===== src/rtl/pe_array_sched_if.sv =====
// rtl/pe_array_sched_if.sv - command, memory and PE_Array bus bundle for pe_array_sched
//
// Groups every pe_array_sched signal except clk/rst.
//   slave  : the scheduler side (pe_array_sched)
//   master : the surrounding system (control FSM, operand/result memories, PE_Array)
// Signals:
//   cmd_valid/cmd_ready, cmd_instr, cmd_alg, cmd_src, cmd_dst, cmd_len : job command
//   busy, done                           : job status
//   rd_en, rd_addr, rd_data              : operand memory (rd_data valid the cycle after rd_en)
//   pe_instr, pe_alg, pe_data_in         : to PE_Array
//   pe_data_out                          : from PE_Array
//   wr_en, wr_addr, wr_data              : result memory
interface pe_array_sched_if #(
    parameter int WIDTH   = 24,
    parameter int NUM     = 4,
    parameter int IN_NUM  = 3,
    parameter int OUT_NUM = 2,
    parameter int ADDR_W  = 8,
    parameter int LEN_W   = 9
);
    logic                          cmd_valid;
    logic                          cmd_ready;
    logic [4:0]                    cmd_instr;
    logic [4:0]                    cmd_alg;
    logic [ADDR_W-1:0]             cmd_src;
    logic [ADDR_W-1:0]             cmd_dst;
    logic [LEN_W-1:0]              cmd_len;
    logic                          busy;
    logic                          done;
    logic                          rd_en;
    logic [ADDR_W-1:0]             rd_addr;
    logic [NUM*IN_NUM*WIDTH-1:0]   rd_data;
    logic [4:0]                    pe_instr;
    logic [4:0]                    pe_alg;
    logic [NUM*IN_NUM*WIDTH-1:0]   pe_data_in;
    logic [NUM*OUT_NUM*WIDTH-1:0]  pe_data_out;
    logic                          wr_en;
    logic [ADDR_W-1:0]             wr_addr;
    logic [NUM*OUT_NUM*WIDTH-1:0]  wr_data;

    modport slave (
        input  cmd_valid, cmd_instr, cmd_alg, cmd_src, cmd_dst, cmd_len,
        input  rd_data, pe_data_out,
        output cmd_ready, busy, done,
        output rd_en, rd_addr,
        output pe_instr, pe_alg, pe_data_in,
        output wr_en, wr_addr, wr_data
    );

    modport master (
        output cmd_valid, cmd_instr, cmd_alg, cmd_src, cmd_dst, cmd_len,
        output rd_data, pe_data_out,
        input  cmd_ready, busy, done,
        input  rd_en, rd_addr,
        input  pe_instr, pe_alg, pe_data_in,
        input  wr_en, wr_addr, wr_data
    );
endinterface


===== src/rtl/pe_array_sched.sv =====
// rtl/pe_array_sched.sv - job sequencer streaming operand vectors through PE_Array
//
// Accepts one vector command, reads len operand vectors (one per cycle) from a
// synchronous operand memory, feeds them to PE_Array, follows the array's fixed
// LAT-cycle latency with a valid shift register and writes each result back.
// Ports:
//   clk  : clock, all state on rising edge
//   rst  : asynchronous active-low reset
//   bus  : pe_array_sched_if.slave (command, status, memories, PE_Array)
module pe_array_sched #(
    parameter int WIDTH   = 24,
    parameter int NUM     = 4,
    parameter int IN_NUM  = 3,
    parameter int OUT_NUM = 2,
    parameter int LAT     = 4,
    parameter int ADDR_W  = 8,
    parameter int LEN_W   = 9
) (
    input  logic              clk,
    input  logic              rst,
    pe_array_sched_if.slave   bus
);
    localparam int IN_W  = NUM * IN_NUM * WIDTH;
    localparam int OUT_W = NUM * OUT_NUM * WIDTH;

    typedef enum logic [1:0] {
        IDLE  = 2'd0,
        ISSUE = 2'd1,
        DRAIN = 2'd2,
        FIN   = 2'd3
    } state_t;

    state_t            state;
    state_t            state_n;

    logic [4:0]        instr_q;
    logic [4:0]        alg_q;
    logic [ADDR_W-1:0] src_q;
    logic [ADDR_W-1:0] dst_q;
    logic [LEN_W-1:0]  len_q;
    logic [LEN_W-1:0]  issue_cnt;
    logic [LEN_W-1:0]  retire_cnt;

    // vld[0]: operand at PE input this cycle; vld[LAT]: result at PE output.
    logic [LAT:0]      vld;

    logic              accept;
    logic              rd_go;
    logic              wr_go;
    logic              cmd_ready_c;
    logic              busy_c;
    logic              done_c;

    assign wr_go = vld[LAT];

    always_comb begin
        state_n     = state;
        cmd_ready_c = 1'b0;
        busy_c      = 1'b0;
        done_c      = 1'b0;
        rd_go       = 1'b0;
        accept      = 1'b0;
        case (state)
            IDLE: begin
                cmd_ready_c = 1'b1;
                if (bus.cmd_valid) begin
                    accept  = 1'b1;
                    state_n = (bus.cmd_len == '0) ? FIN : ISSUE;
                end
            end
            ISSUE: begin
                busy_c = 1'b1;
                rd_go  = 1'b1;
                if (issue_cnt == len_q - LEN_W'(1)) begin
                    state_n = DRAIN;
                end
            end
            DRAIN: begin
                busy_c = 1'b1;
                // Since LAT >= 1 the last write always lands in DRAIN, never ISSUE.
                if (wr_go && (retire_cnt == len_q - LEN_W'(1))) begin
                    state_n = FIN;
                end
            end
            FIN: begin
                busy_c  = 1'b1;
                done_c  = 1'b1;
                state_n = IDLE;
            end
            default: state_n = IDLE;
        endcase
    end

    always_ff @(posedge clk or negedge rst) begin
        if (!rst) begin
            state <= IDLE;
        end else begin
            state <= state_n;
        end
    end

    // Job registers: instr/alg stay latched until the next accepted command so
    // the array never sees an instruction change while results are in flight.
    always_ff @(posedge clk or negedge rst) begin
        if (!rst) begin
            instr_q    <= '0;
            alg_q      <= '0;
            src_q      <= '0;
            dst_q      <= '0;
            len_q      <= '0;
            issue_cnt  <= '0;
            retire_cnt <= '0;
        end else begin
            if (accept) begin
                instr_q    <= bus.cmd_instr;
                alg_q      <= bus.cmd_alg;
                src_q      <= bus.cmd_src;
                dst_q      <= bus.cmd_dst;
                len_q      <= bus.cmd_len;
                issue_cnt  <= '0;
                retire_cnt <= '0;
            end else begin
                if (rd_go) begin
                    issue_cnt <= issue_cnt + LEN_W'(1);
                end
                if (wr_go) begin
                    retire_cnt <= retire_cnt + LEN_W'(1);
                end
            end
        end
    end

    always_ff @(posedge clk or negedge rst) begin
        if (!rst) begin
            vld <= '0;
        end else begin
            vld <= {vld[LAT-1:0], rd_go};
        end
    end

    assign bus.cmd_ready  = cmd_ready_c;
    assign bus.busy       = busy_c;
    assign bus.done       = done_c;

    // Addresses wrap naturally through truncation to ADDR_W bits.
    assign bus.rd_en      = rd_go;
    assign bus.rd_addr    = rd_go ? (src_q + ADDR_W'(issue_cnt)) : '0;

    assign bus.pe_instr   = instr_q;
    assign bus.pe_alg     = alg_q;
    assign bus.pe_data_in = vld[0] ? bus.rd_data : {IN_W{1'b0}};

    assign bus.wr_en      = wr_go;
    assign bus.wr_addr    = wr_go ? (dst_q + ADDR_W'(retire_cnt)) : '0;
    assign bus.wr_data    = wr_go ? bus.pe_data_out : {OUT_W{1'b0}};
endmodule

===== src/flat_wrapper.sv =====
// flat-port wrapper written by rule: the top's interface ports become plain ports
module pe_array_sched_flat 
#(
    parameter int WIDTH   = 24,
    parameter int NUM     = 4,
    parameter int IN_NUM  = 3,
    parameter int OUT_NUM = 2,
    parameter int LAT     = 4,
    parameter int ADDR_W  = 8,
    parameter int LEN_W   = 9
)
  (clk, rst, bus_cmd_valid, bus_cmd_instr, bus_cmd_alg, bus_cmd_src, bus_cmd_dst, bus_cmd_len, bus_rd_data, bus_pe_data_out, bus_cmd_ready, bus_busy, bus_done, bus_rd_en, bus_rd_addr, bus_pe_instr, bus_pe_alg, bus_pe_data_in, bus_wr_en, bus_wr_addr, bus_wr_data);
  pe_array_sched_if #(.WIDTH(WIDTH), .NUM(NUM), .IN_NUM(IN_NUM), .OUT_NUM(OUT_NUM), .ADDR_W(ADDR_W), .LEN_W(LEN_W)) bus_i ();
  input  logic clk;
  input  logic rst;
  input wire logic [$bits(bus_i.cmd_valid)-1:0] bus_cmd_valid;
  input wire logic [$bits(bus_i.cmd_instr)-1:0] bus_cmd_instr;
  input wire logic [$bits(bus_i.cmd_alg)-1:0] bus_cmd_alg;
  input wire logic [$bits(bus_i.cmd_src)-1:0] bus_cmd_src;
  input wire logic [$bits(bus_i.cmd_dst)-1:0] bus_cmd_dst;
  input wire logic [$bits(bus_i.cmd_len)-1:0] bus_cmd_len;
  input wire logic [$bits(bus_i.rd_data)-1:0] bus_rd_data;
  input wire logic [$bits(bus_i.pe_data_out)-1:0] bus_pe_data_out;
  output wire logic [$bits(bus_i.cmd_ready)-1:0] bus_cmd_ready;
  output wire logic [$bits(bus_i.busy)-1:0] bus_busy;
  output wire logic [$bits(bus_i.done)-1:0] bus_done;
  output wire logic [$bits(bus_i.rd_en)-1:0] bus_rd_en;
  output wire logic [$bits(bus_i.rd_addr)-1:0] bus_rd_addr;
  output wire logic [$bits(bus_i.pe_instr)-1:0] bus_pe_instr;
  output wire logic [$bits(bus_i.pe_alg)-1:0] bus_pe_alg;
  output wire logic [$bits(bus_i.pe_data_in)-1:0] bus_pe_data_in;
  output wire logic [$bits(bus_i.wr_en)-1:0] bus_wr_en;
  output wire logic [$bits(bus_i.wr_addr)-1:0] bus_wr_addr;
  output wire logic [$bits(bus_i.wr_data)-1:0] bus_wr_data;
  assign bus_i.cmd_valid = bus_cmd_valid;
  assign bus_i.cmd_instr = bus_cmd_instr;
  assign bus_i.cmd_alg = bus_cmd_alg;
  assign bus_i.cmd_src = bus_cmd_src;
  assign bus_i.cmd_dst = bus_cmd_dst;
  assign bus_i.cmd_len = bus_cmd_len;
  assign bus_i.rd_data = bus_rd_data;
  assign bus_i.pe_data_out = bus_pe_data_out;
  assign bus_cmd_ready = bus_i.cmd_ready;
  assign bus_busy = bus_i.busy;
  assign bus_done = bus_i.done;
  assign bus_rd_en = bus_i.rd_en;
  assign bus_rd_addr = bus_i.rd_addr;
  assign bus_pe_instr = bus_i.pe_instr;
  assign bus_pe_alg = bus_i.pe_alg;
  assign bus_pe_data_in = bus_i.pe_data_in;
  assign bus_wr_en = bus_i.wr_en;
  assign bus_wr_addr = bus_i.wr_addr;
  assign bus_wr_data = bus_i.wr_data;
  pe_array_sched #(.WIDTH(WIDTH), .NUM(NUM), .IN_NUM(IN_NUM), .OUT_NUM(OUT_NUM), .LAT(LAT), .ADDR_W(ADDR_W), .LEN_W(LEN_W)) u_core (.clk(clk), .rst(rst), .bus(bus_i));
endmodule

===== config.mk =====
export PLATFORM = asap7
export DESIGN_NAME = pe_array_sched_flat
export DESIGN_NICKNAME = d
export VERILOG_FILES = /design/src/rtl/pe_array_sched_if.sv /design/src/rtl/pe_array_sched.sv /design/src/flat_wrapper.sv
export SDC_FILE = /design/constraint.sdc
export NUM_CORES = 1
export LEC_CHECK = 0
export ABC_AREA = 1
export CORE_AREA = 1 1 34.4 34.6
export CORNER = BC
export DETAILED_ROUTE_END_ITERATION = 7
export DIE_AREA = 0 0 35.4 35.6
export DONT_BUFFER_PORTS = 1
export HOLD_SLACK_MARGIN = 6.0
export SYNTH_ARGS = -nofsm -noshare
export SYNTH_HDL_FRONTEND = slang
export SYNTH_SLANG_ARGS = --single-unit

===== constraint.sdc =====
# times in ps, capacitances in fF
create_clock -name clk -period 360 [get_ports clk]
set_clock_uncertainty 10 [all_clocks]
set_input_delay 36 -clock clk [delete_from_list [all_inputs] [get_ports clk]]
set_output_delay 36 -clock clk [all_outputs]
set_load 2 [all_outputs]

==> metrics.txt, run 1 <==
status finished, final reports clean; Tmin final 339 ps; final hold vios 0; CP max FO 8; Detailed Route WL 12,200 um; Seq/Total Area, Yosys 21.2%; Worst Path Required 314 ps; FMAX 2950 MHz; global-route wire length before repair 14,200 um; DRT M2 WL 3850 um; Placed Cells incl. Taps 1,310; largest net degree at the start of global routing 100; Commonest cells post-synth AND2x2, INVx1, BUFx2; Tcrit/Tclk final 94.0%; Area growth syn-to-layout 15.1%; M3 WL 3380 um; design area 123 um^2; Pre-Repair DR Iteration Count 4; CTS root buf BUFx8; RSZ-0062 raised after global routing no; Async S/R FF share, synth 100%; yosys warns 1; site row count 124; Die ar. 0.00126 mm^2; max-slew violation count 0; post-CTS sizing 0; # hold bufs at CTS 80; final setup vio count 0; vias 10,300; Worst Path Arrival 293 ps; syn_area_per_cell 0.107 um^2; Starting Density 9.60%; Layout Nets 1,616; most common cell in the netlist AND2x2; # port buffers 0; drt drc 0; setup ws final 21.5 ps; setup bufs post-CTS 0; Rel. slew slack 21.5%; Crit path max-delay family compound AO/OA/AOI/OAI gates; Num CTS Buffers 9; antenna cells 0; mapped cell area 107 um^2; Final Non-Filler Cells 1,406; clock sinks 60; cell area power density 27,300 mW/mm^2; height of the die 35.6 um; ys flop type DFFASRHQNx1; gr ovfl total 0; GRT Total Usage 11.2%; GPL Wtd Cong 0.646; DP Area 115 um^2; Layout fillers 4,386; pre-CTS WS 67.4 ps; maximum VDD drop 0.00431 V; Worst Hold Class input port to flip-flop; main area contributors after synthesis AND2x2, DFFASRHQNx1, NOR2x1; Max Cap Viol 0; Distinct cells, synth 35; Top-Level Pins 1,029; HPWL after DPL 11,500 um; Core Box Area 0.00112 mm^2; FF+latch count, synth 60; crit path kind flip-flop to output pin; Multi-input gate area 75.4 um^2; routed wl M4 2890 um; FF/Latch Area 22.7 um^2; leak pwr 78.3 nW; Mapped Cells 1,002; DRT iter0 DRCs 207; Clock Tree Buf Depth 2; DR vias/cell 7.35; width of the die 35.4 um; H-tree levels 3; Buf/Inv on CP 2; wire per inst 8.69 um; Post-DRT Antenna Nets 0; Reg clk slew, reported paths 12 ps; crit path cell chain AO22x1, OAI22x1, FAx1, INVx1, FAx1, INVx1, AO22x1, OA22x2, AOI21x1, OA21x2; final hold slack 8.10 ps; share of the synthesized area in the top cell type 40.0%; post-synth top area cell AND2x2; crit path launch type flip-flop; Worst-Skew Late Latency 42 ps; share of layout cells above drive strength 1 59.7%; Setup TNS 0 ps; CTS tree built; Tightest Pin Transition 251 ps; vias in the first global route 9,427; slowest stage delay, CP 66 ps; CP Capture Type output pin; CP max stage cell DFFASRHQNx1
through the flow:
step,power (W),utilization [%]
floorplan,0.00260,-
global placement,0.00299,10.3
detailed placement,0.00300,10.3
CTS,0.00338,11.0
global route,0.00351,11.0
finish,0.00336,11.0
cell families after synthesis:
kind of cell               share of synthesized area, %
AOI/OAI and AO/OA                                  11.9
DFF                                                21.2
adders and majority gates                          1.52
buffers and inverters                              8.48
xor gates and xnor gates                           3.02
and+or+nand+nor                                    53.8
other                                            0.0408
cell usage in the layout (no fill, tap or decap), types with 20 or more instances in the layout:
cell and n:
NAND2x1 37, INVx1 72, DFFASRHQNx1 60, AND2x2 490
AOI21x1 27, TIEHIx1 60, NOR2x1 70, BUFx2 80
OAI21x1 20, AO21x1 46
state kept, by name, indices dropped and copies added (netlist names):
signal / flops
u_core.bus.pe_alg: 5
u_core.state: 2
u_core.dst_q: 8
u_core.issue_cnt: 9
u_core.retire_cnt: 9
u_core.vld: 5
u_core.len_q: 9
u_core.src_q: 8
u_core.bus.pe_instr: 5
worst paths after layout:
kind	from	to	slack, ps	depth (start not counted)
min reg2reg	u_core.vld[2]$_DFF_PN0_	u_core.vld[3]$_DFF_PN0_	21	1
max	u_core.issue_cnt[1]$_DFFE_PN0P_	bus_rd_addr[7]	21	10
min	bus_cmd_alg[3]	u_core.bus.pe_alg[3]$_DFFE_PN0P_	8	3
max reg2reg	u_core.len_q[0]$_DFFE_PN0P_	u_core.state[1]$_DFFE_PN0P_	72	10
max in group asynchronous	rst	u_core.dst_q[3]$_DFFE_PN0P_	260	1
min in group asynchronous	rst	u_core.bus.pe_alg[4]$_DFFE_PN0P_	12	1
per-layer routing:
metal,global-route usage [%],part of all wire (%)
M4,14.5,24
M5,10.9,16
M2,19.1,32
M6,0.667,0.72
M3,13.0,28
M7,0,0.025
worst min-delay path: cells and delay by family:
kind / cells / cell delay [ps]
AO/OA/AOI/OAI: 1 / 13
buffers and inverters: 2 / 23
final cells by class:
class,instances,area share (%)
tap,311,7.35
sequential,60,18.4
clock buffer,11,1.65
clock inverter,5,0.567
timing repair buffer,94,5.96
inverter,77,2.82
tie,60,2.13
multi-input combinational,788,61.1
power by group:
group	internal, W	total, W	switching (W)
clock	0.000160	0.000281	0.000121
combinational	0.00102	0.00257	0.00155
sequential	0.000370	0.000514	0.000144
total	0.00155	0.00336	0.00182
Note: power is estimated with default switching activity, not from simulation.
==> run 2: changes to the inputs <==
CORE_AREA = 1 1 34.1 34.3   (was 1 1 34.4 34.6)
DIE_AREA = 0 0 35.1 35.3   (was 0 0 35.4 35.6)
PLACE_DENSITY_LB_ADDON = 0.15   (was not set)
==> metrics.txt, run 2 (same netlist as run 1, synthesis figures left out) <==
wire per inst 7.79 um; Tcrit/Tclk final 95.2%; status finished, final reports clean; Tmin final 343 ps; RSZ-0062 raised after global routing no; Starting Density 9.77%; Num CTS Buffers 9; NetSw 0.00182 W; final hold vios 0; Max Cap Viol 0; width of the die 35.1 um; GPL Wtd Cong 0.693; setup ws final 17.2 ps; Pint 0.00154 W; DRT iter0 DRCs 181; Core Box Area 0.00110 mm^2; pre-CTS WS 54.6 ps; Comb power frac 76.8%; Worst Hold Class input port to flip-flop; Clock Tree Buf Depth 2; H-tree levels 3; vias in the first global route 9,347; Reg clk slew, reported paths 13 ps; commonest non-fill, non-tap cell in the layout AND2x2; maximum VDD drop 0.00347 V; global-route wire length before repair 12,800 um; CTS tree built; DRT M2 WL 3140 um; largest net degree at the start of global routing 97; clock sinks 60; Setup TNS 0 ps; site row count 123; drt drc 0; Placed Cells incl. Taps 1,310; sequential share of power 15.3%; Sw Ratio 54.2%; Layout Nets 1,648; leak pwr 79.9 nW; crit path launch type flip-flop; cell area power density 26,800 mW/mm^2; Pre-Repair DR Iteration Count 4; Final Non-Filler Cells 1,434; vias 10,500; Rel. slew slack 40.6%; Worst-Skew Late Latency 46 ps; Worst Path Required 314 ps; CP max FO 8; largest registers u_core.issue_cnt: 9 flops, u_core.len_q: 9 flops, u_core.retire_cnt: 9 flops; GRT Total Usage 10.3%; CP Capture Type output pin; final setup vio count 0; M3 WL 2850 um; max-slew violation count 0; Worst Path Arrival 297 ps; Top-Level Pins 1,029; Clk pwr share 8.0%; antenna cells 0; HPWL after DPL 10,400 um; Die ar. 0.00124 mm^2; Post-DRT Antenna Nets 0; Tightest Pin Transition 190 ps; crit path kind flip-flop to output pin; routed wl M4 3510 um; Area growth syn-to-layout 17.0%; DR vias/cell 7.33; Detailed Route WL 11,200 um; # port buffers 0; Design Power 0.00336 W; Layout fillers 4,347; height of the die 35.3 um; FMAX 2920 MHz; commonest non-fill, non-tap cells in the layout AND2x2, BUFx2, INVx1, NOR2x1; share of layout cells above drive strength 1 60.8%; CTS root buf BUFx8; gr ovfl total 0; Util after Layout 11.4%
## run 2: final timing paths
kind / startpoint / to / slack [ps] / cells after the start
hold reg to reg: u_core.vld[2]$_DFF_PN0_ / u_core.vld[3]$_DFF_PN0_ / 21 / 1
max in group asynchronous: rst / u_core.src_q[7]$_DFFE_PN0P_ / 252 / 3
min in group asynchronous: rst / u_core.src_q[1]$_DFFE_PN0P_ / 11 / 2
setup / recovery: u_core.issue_cnt[1]$_DFFE_PN0P_ / bus_rd_addr[7] / 17 / 10
hold / removal: bus_cmd_len[0] / u_core.len_q[0]$_DFFE_PN0P_ / 10 / 3
setup reg to reg: u_core.len_q[0]$_DFFE_PN0P_ / u_core.state[1]$_DFFE_PN0P_ / 67 / 10
## run 2: timing repair
| action | 4_1_cts | 5_1_grt |
|---|---|---|
| resized for setup | 0 | 0 |
| setup endpoints to repair | 0 | 2 |
| hold endpoints to repair | 95 | 14 |
| setup buffers | 0 | 4 |
| hold buffers | 102 | 2 |
## run 2: cell type report
cell class                      count  area (um^2)  area share [%]
Clock buffer                       10         1.81            1.44
Clock inverter                      5        0.437           0.349
Inverter                           77         3.48            2.78
Multi-Input combinational cell    788         75.4            60.1
Sequential cell                    60         22.7            18.1
Tap cell                          308         8.98            7.16
Tie cell                           60         2.62            2.09
Timing Repair Buffer              126         9.97            7.95
## run 2: critical path, stage by stage, from the launching register on
cell         delay, ps
DFFASRHQNx1         68
AO22x1              30
OAI22x1             12
FAx1                18
INVx1               12
FAx1                27
INVx1               13
AO22x1              20
OA22x2              21
AOI21x1              9
OA21x2              20
## run 2: metrics by stage
stage                     hold slack, ps  instance area (um^2)
after floorplan                     9.10                   110
after global placement              11.8                   115
after detailed placement            11.4                   115
after CTS                           6.82                   125
after global routing                7.64                   125
final                               10.0                   125
## run 2: per-layer routing
layer | part of all wire, % | global-route usage, %
M5 | 15 | 8.69
M6 | 0.081 | 0.0549
M3 | 26 | 11.2
M7 | 0 | 0
M4 | 31 | 17.9
M2 | 28 | 15.8
## run 2: power groups by stage
stage / registers (W) / logic, W / clock network [W]
floorplan: 0.000460 / 0.00214 / 0
global placement: 0.000521 / 0.00249 / 0
detailed placement: 0.000523 / 0.00248 / 0
CTS: 0.000519 / 0.00260 / 0.000270
global route: 0.000522 / 0.00271 / 0.000282
finish: 0.000513 / 0.00258 / 0.000267
==> run 3: changes to the inputs <==
CORE_AREA = 1 1 34.3 34.5   (was 1 1 34.1 34.3)
DIE_AREA = 0 0 35.3 35.5   (was 0 0 35.1 35.3)
==> metrics.txt, run 3 (same netlist as run 1, synthesis figures left out) <==
Worst Path Required 314 ps; Setup TNS 0 ps; CTS tree built; final hold slack 8.28 ps; GRT Total Usage 11.2%; post-CTS sizing 0; final setup vio count 0; Worst Hold Class input port to flip-flop; commonest non-fill, non-tap cell in the layout AND2x2; H-tree levels 3; DR vias/cell 7.59; drt drc 0; final hold vios 0; Tightest Pin Transition 237 ps; height of the die 35.5 um; slowest stage delay, CP 48 ps; design area 124 um^2; CP max stage cell DFFASRHQNx1; Tmin final 341 ps; cell area power density 27,500 mW/mm^2; Post-DRT Antenna Nets 0; leak pwr 78.8 nW; Die ar. 0.00125 mm^2; Core Box Area 0.00110 mm^2; width of the die 35.3 um; HPWL after DPL 11,400 um; Reg clk slew, reported paths 12 ps; Worst Path Arrival 295 ps; Max Cap Viol 0; Area growth syn-to-layout 15.6%; R2R setup slack 82 ps; gr ovfl total 0; crit path cell chain OR2x2, OA21x2, OAI22x1, FAx1, INVx1, FAx1, INVx1, AO22x1, OA22x2, AOI21x1, OA21x2; DP Area 115 um^2; Starting Density 9.71%; Top-Level Pins 1,029; antenna cells 0; share of layout cells above drive strength 1 60.1%; largest registers u_core.issue_cnt: 9 flops, u_core.len_q: 9 flops, u_core.retire_cnt: 9 flops; Num CTS Buffers 9; Tcrit/Tclk final 94.7%; crit path kind flip-flop to output pin; DRT iter0 DRCs 183; Worst-Skew Late Latency 45 ps; CP Capture Type output pin; status finished, final reports clean; vias 10,700; Pre-Repair DR Iteration Count 4; site row count 123; # port buffers 0; GPL Wtd Cong 0.766; global-route wire length before repair 14,000 um; crit path launch type flip-flop; maximum VDD drop 0.00319 V; largest net degree at the start of global routing 86; Detailed Route WL 12,200 um; Rel. slew slack 25.8%; CTS root buf BUFx8; Layout Nets 1,628; CP max FO 3; Buf/Inv on CP 2; max-slew violation count 0; clock sinks 60; vias in the first global route 9,298; Clock Tree Buf Depth 2; commonest non-fill, non-tap cells in the layout AND2x2, BUFx2, INVx1, NOR2x1; FMAX 2930 MHz; wire per inst 8.64 um; Crit path max-delay family compound AO/OA/AOI/OAI gates; RSZ-0062 raised after global routing no
[run 3: changes by cell type in the layout (fill, tap and decap cells not counted), sizes merged]
cell / change
BUF: -18
INV: -2
[run 3: final cells by class]
cell class              count  area [um^2]
clock buffers              12         2.16
clock inverters             3        0.233
fillers                  4357          981
inverters                  77         3.48
multi-input cells         788         75.4
flip-flops and latches     60         22.7
well taps                 308         8.98
tie cells                  60         2.62
repair buffers            106         8.38
[run 3: power breakdown]
part	leakage [nW]	internal (W)	switching, W
Sequential	6.64	0.000370	0.000144
Combinational	70.1	0.00102	0.00159
Clock	2.07	0.000160	0.000120
[run 3: metrics by stage]
| stage | power [W] | instances | setup slack (ps) | util [%] |
|---|---|---|---|---|
| after global placement | 0.00304 | 1309 | 56.2 | 10.4 |
| after global routing | 0.00356 | 1414 | 0.369 | 11.2 |
| after detailed placement | 0.00305 | 1309 | 55.8 | 10.4 |
| after CTS | 0.00345 | 1413 | 7.11 | 11.2 |
| final | 0.00340 | 1414 | 19.2 | 11.2 |
| after floorplan | 0.00260 | 1061 | 63.6 | - |
[run 3: timing repair]
item | CTS | global route
setup buffers | 0 | 1
hold endpoints to repair | 95 | 0
hold buffers | 89 | 0
endpoints found under the setup margin | 0 | 1
[run 3: final timing paths]
kind                                              from                         endpoint  cells after the start
setup / recovery           u_core.dst_q[0]$_DFFE_PN0P_                   bus_wr_addr[7]                     11
hold / removal                          bus_cmd_src[6]      u_core.src_q[6]$_DFFE_PN0P_                      3
setup reg to reg           u_core.len_q[1]$_DFFE_PN0P_      u_core.state[1]$_DFFE_PN0P_                     10
hold reg to reg                u_core.vld[2]$_DFF_PN0_          u_core.vld[3]$_DFF_PN0_                      1
max in group asynchronous                          rst      u_core.dst_q[7]$_DFFE_PN0P_                      1
min in group asynchronous                          rst  u_core.issue_cnt[0]$_DFFE_PN0P_                      1
[run 3: worst reg2reg max path: cells and delay by family (launching register included)]
kind / cells / stage delay, ps
AO/OA/AOI/OAI: 2 / 22
buffers and inverters: 1 / 7
flip-flops: 1 / 64
XOR/XNOR: 1 / 22
AND/OR/NAND/NOR: 6 / 138
[run 3: layer usage]
layer  global-route usage, %  up-vias  wire, um
M7                     0.401        -        52
M6                    0.0943       10        13
M5                      9.83       36      1820
M4                      19.4      708      3900
M3                      12.7     1543      3260
M2                      16.0     5282      3180
M1                         -     3153         -
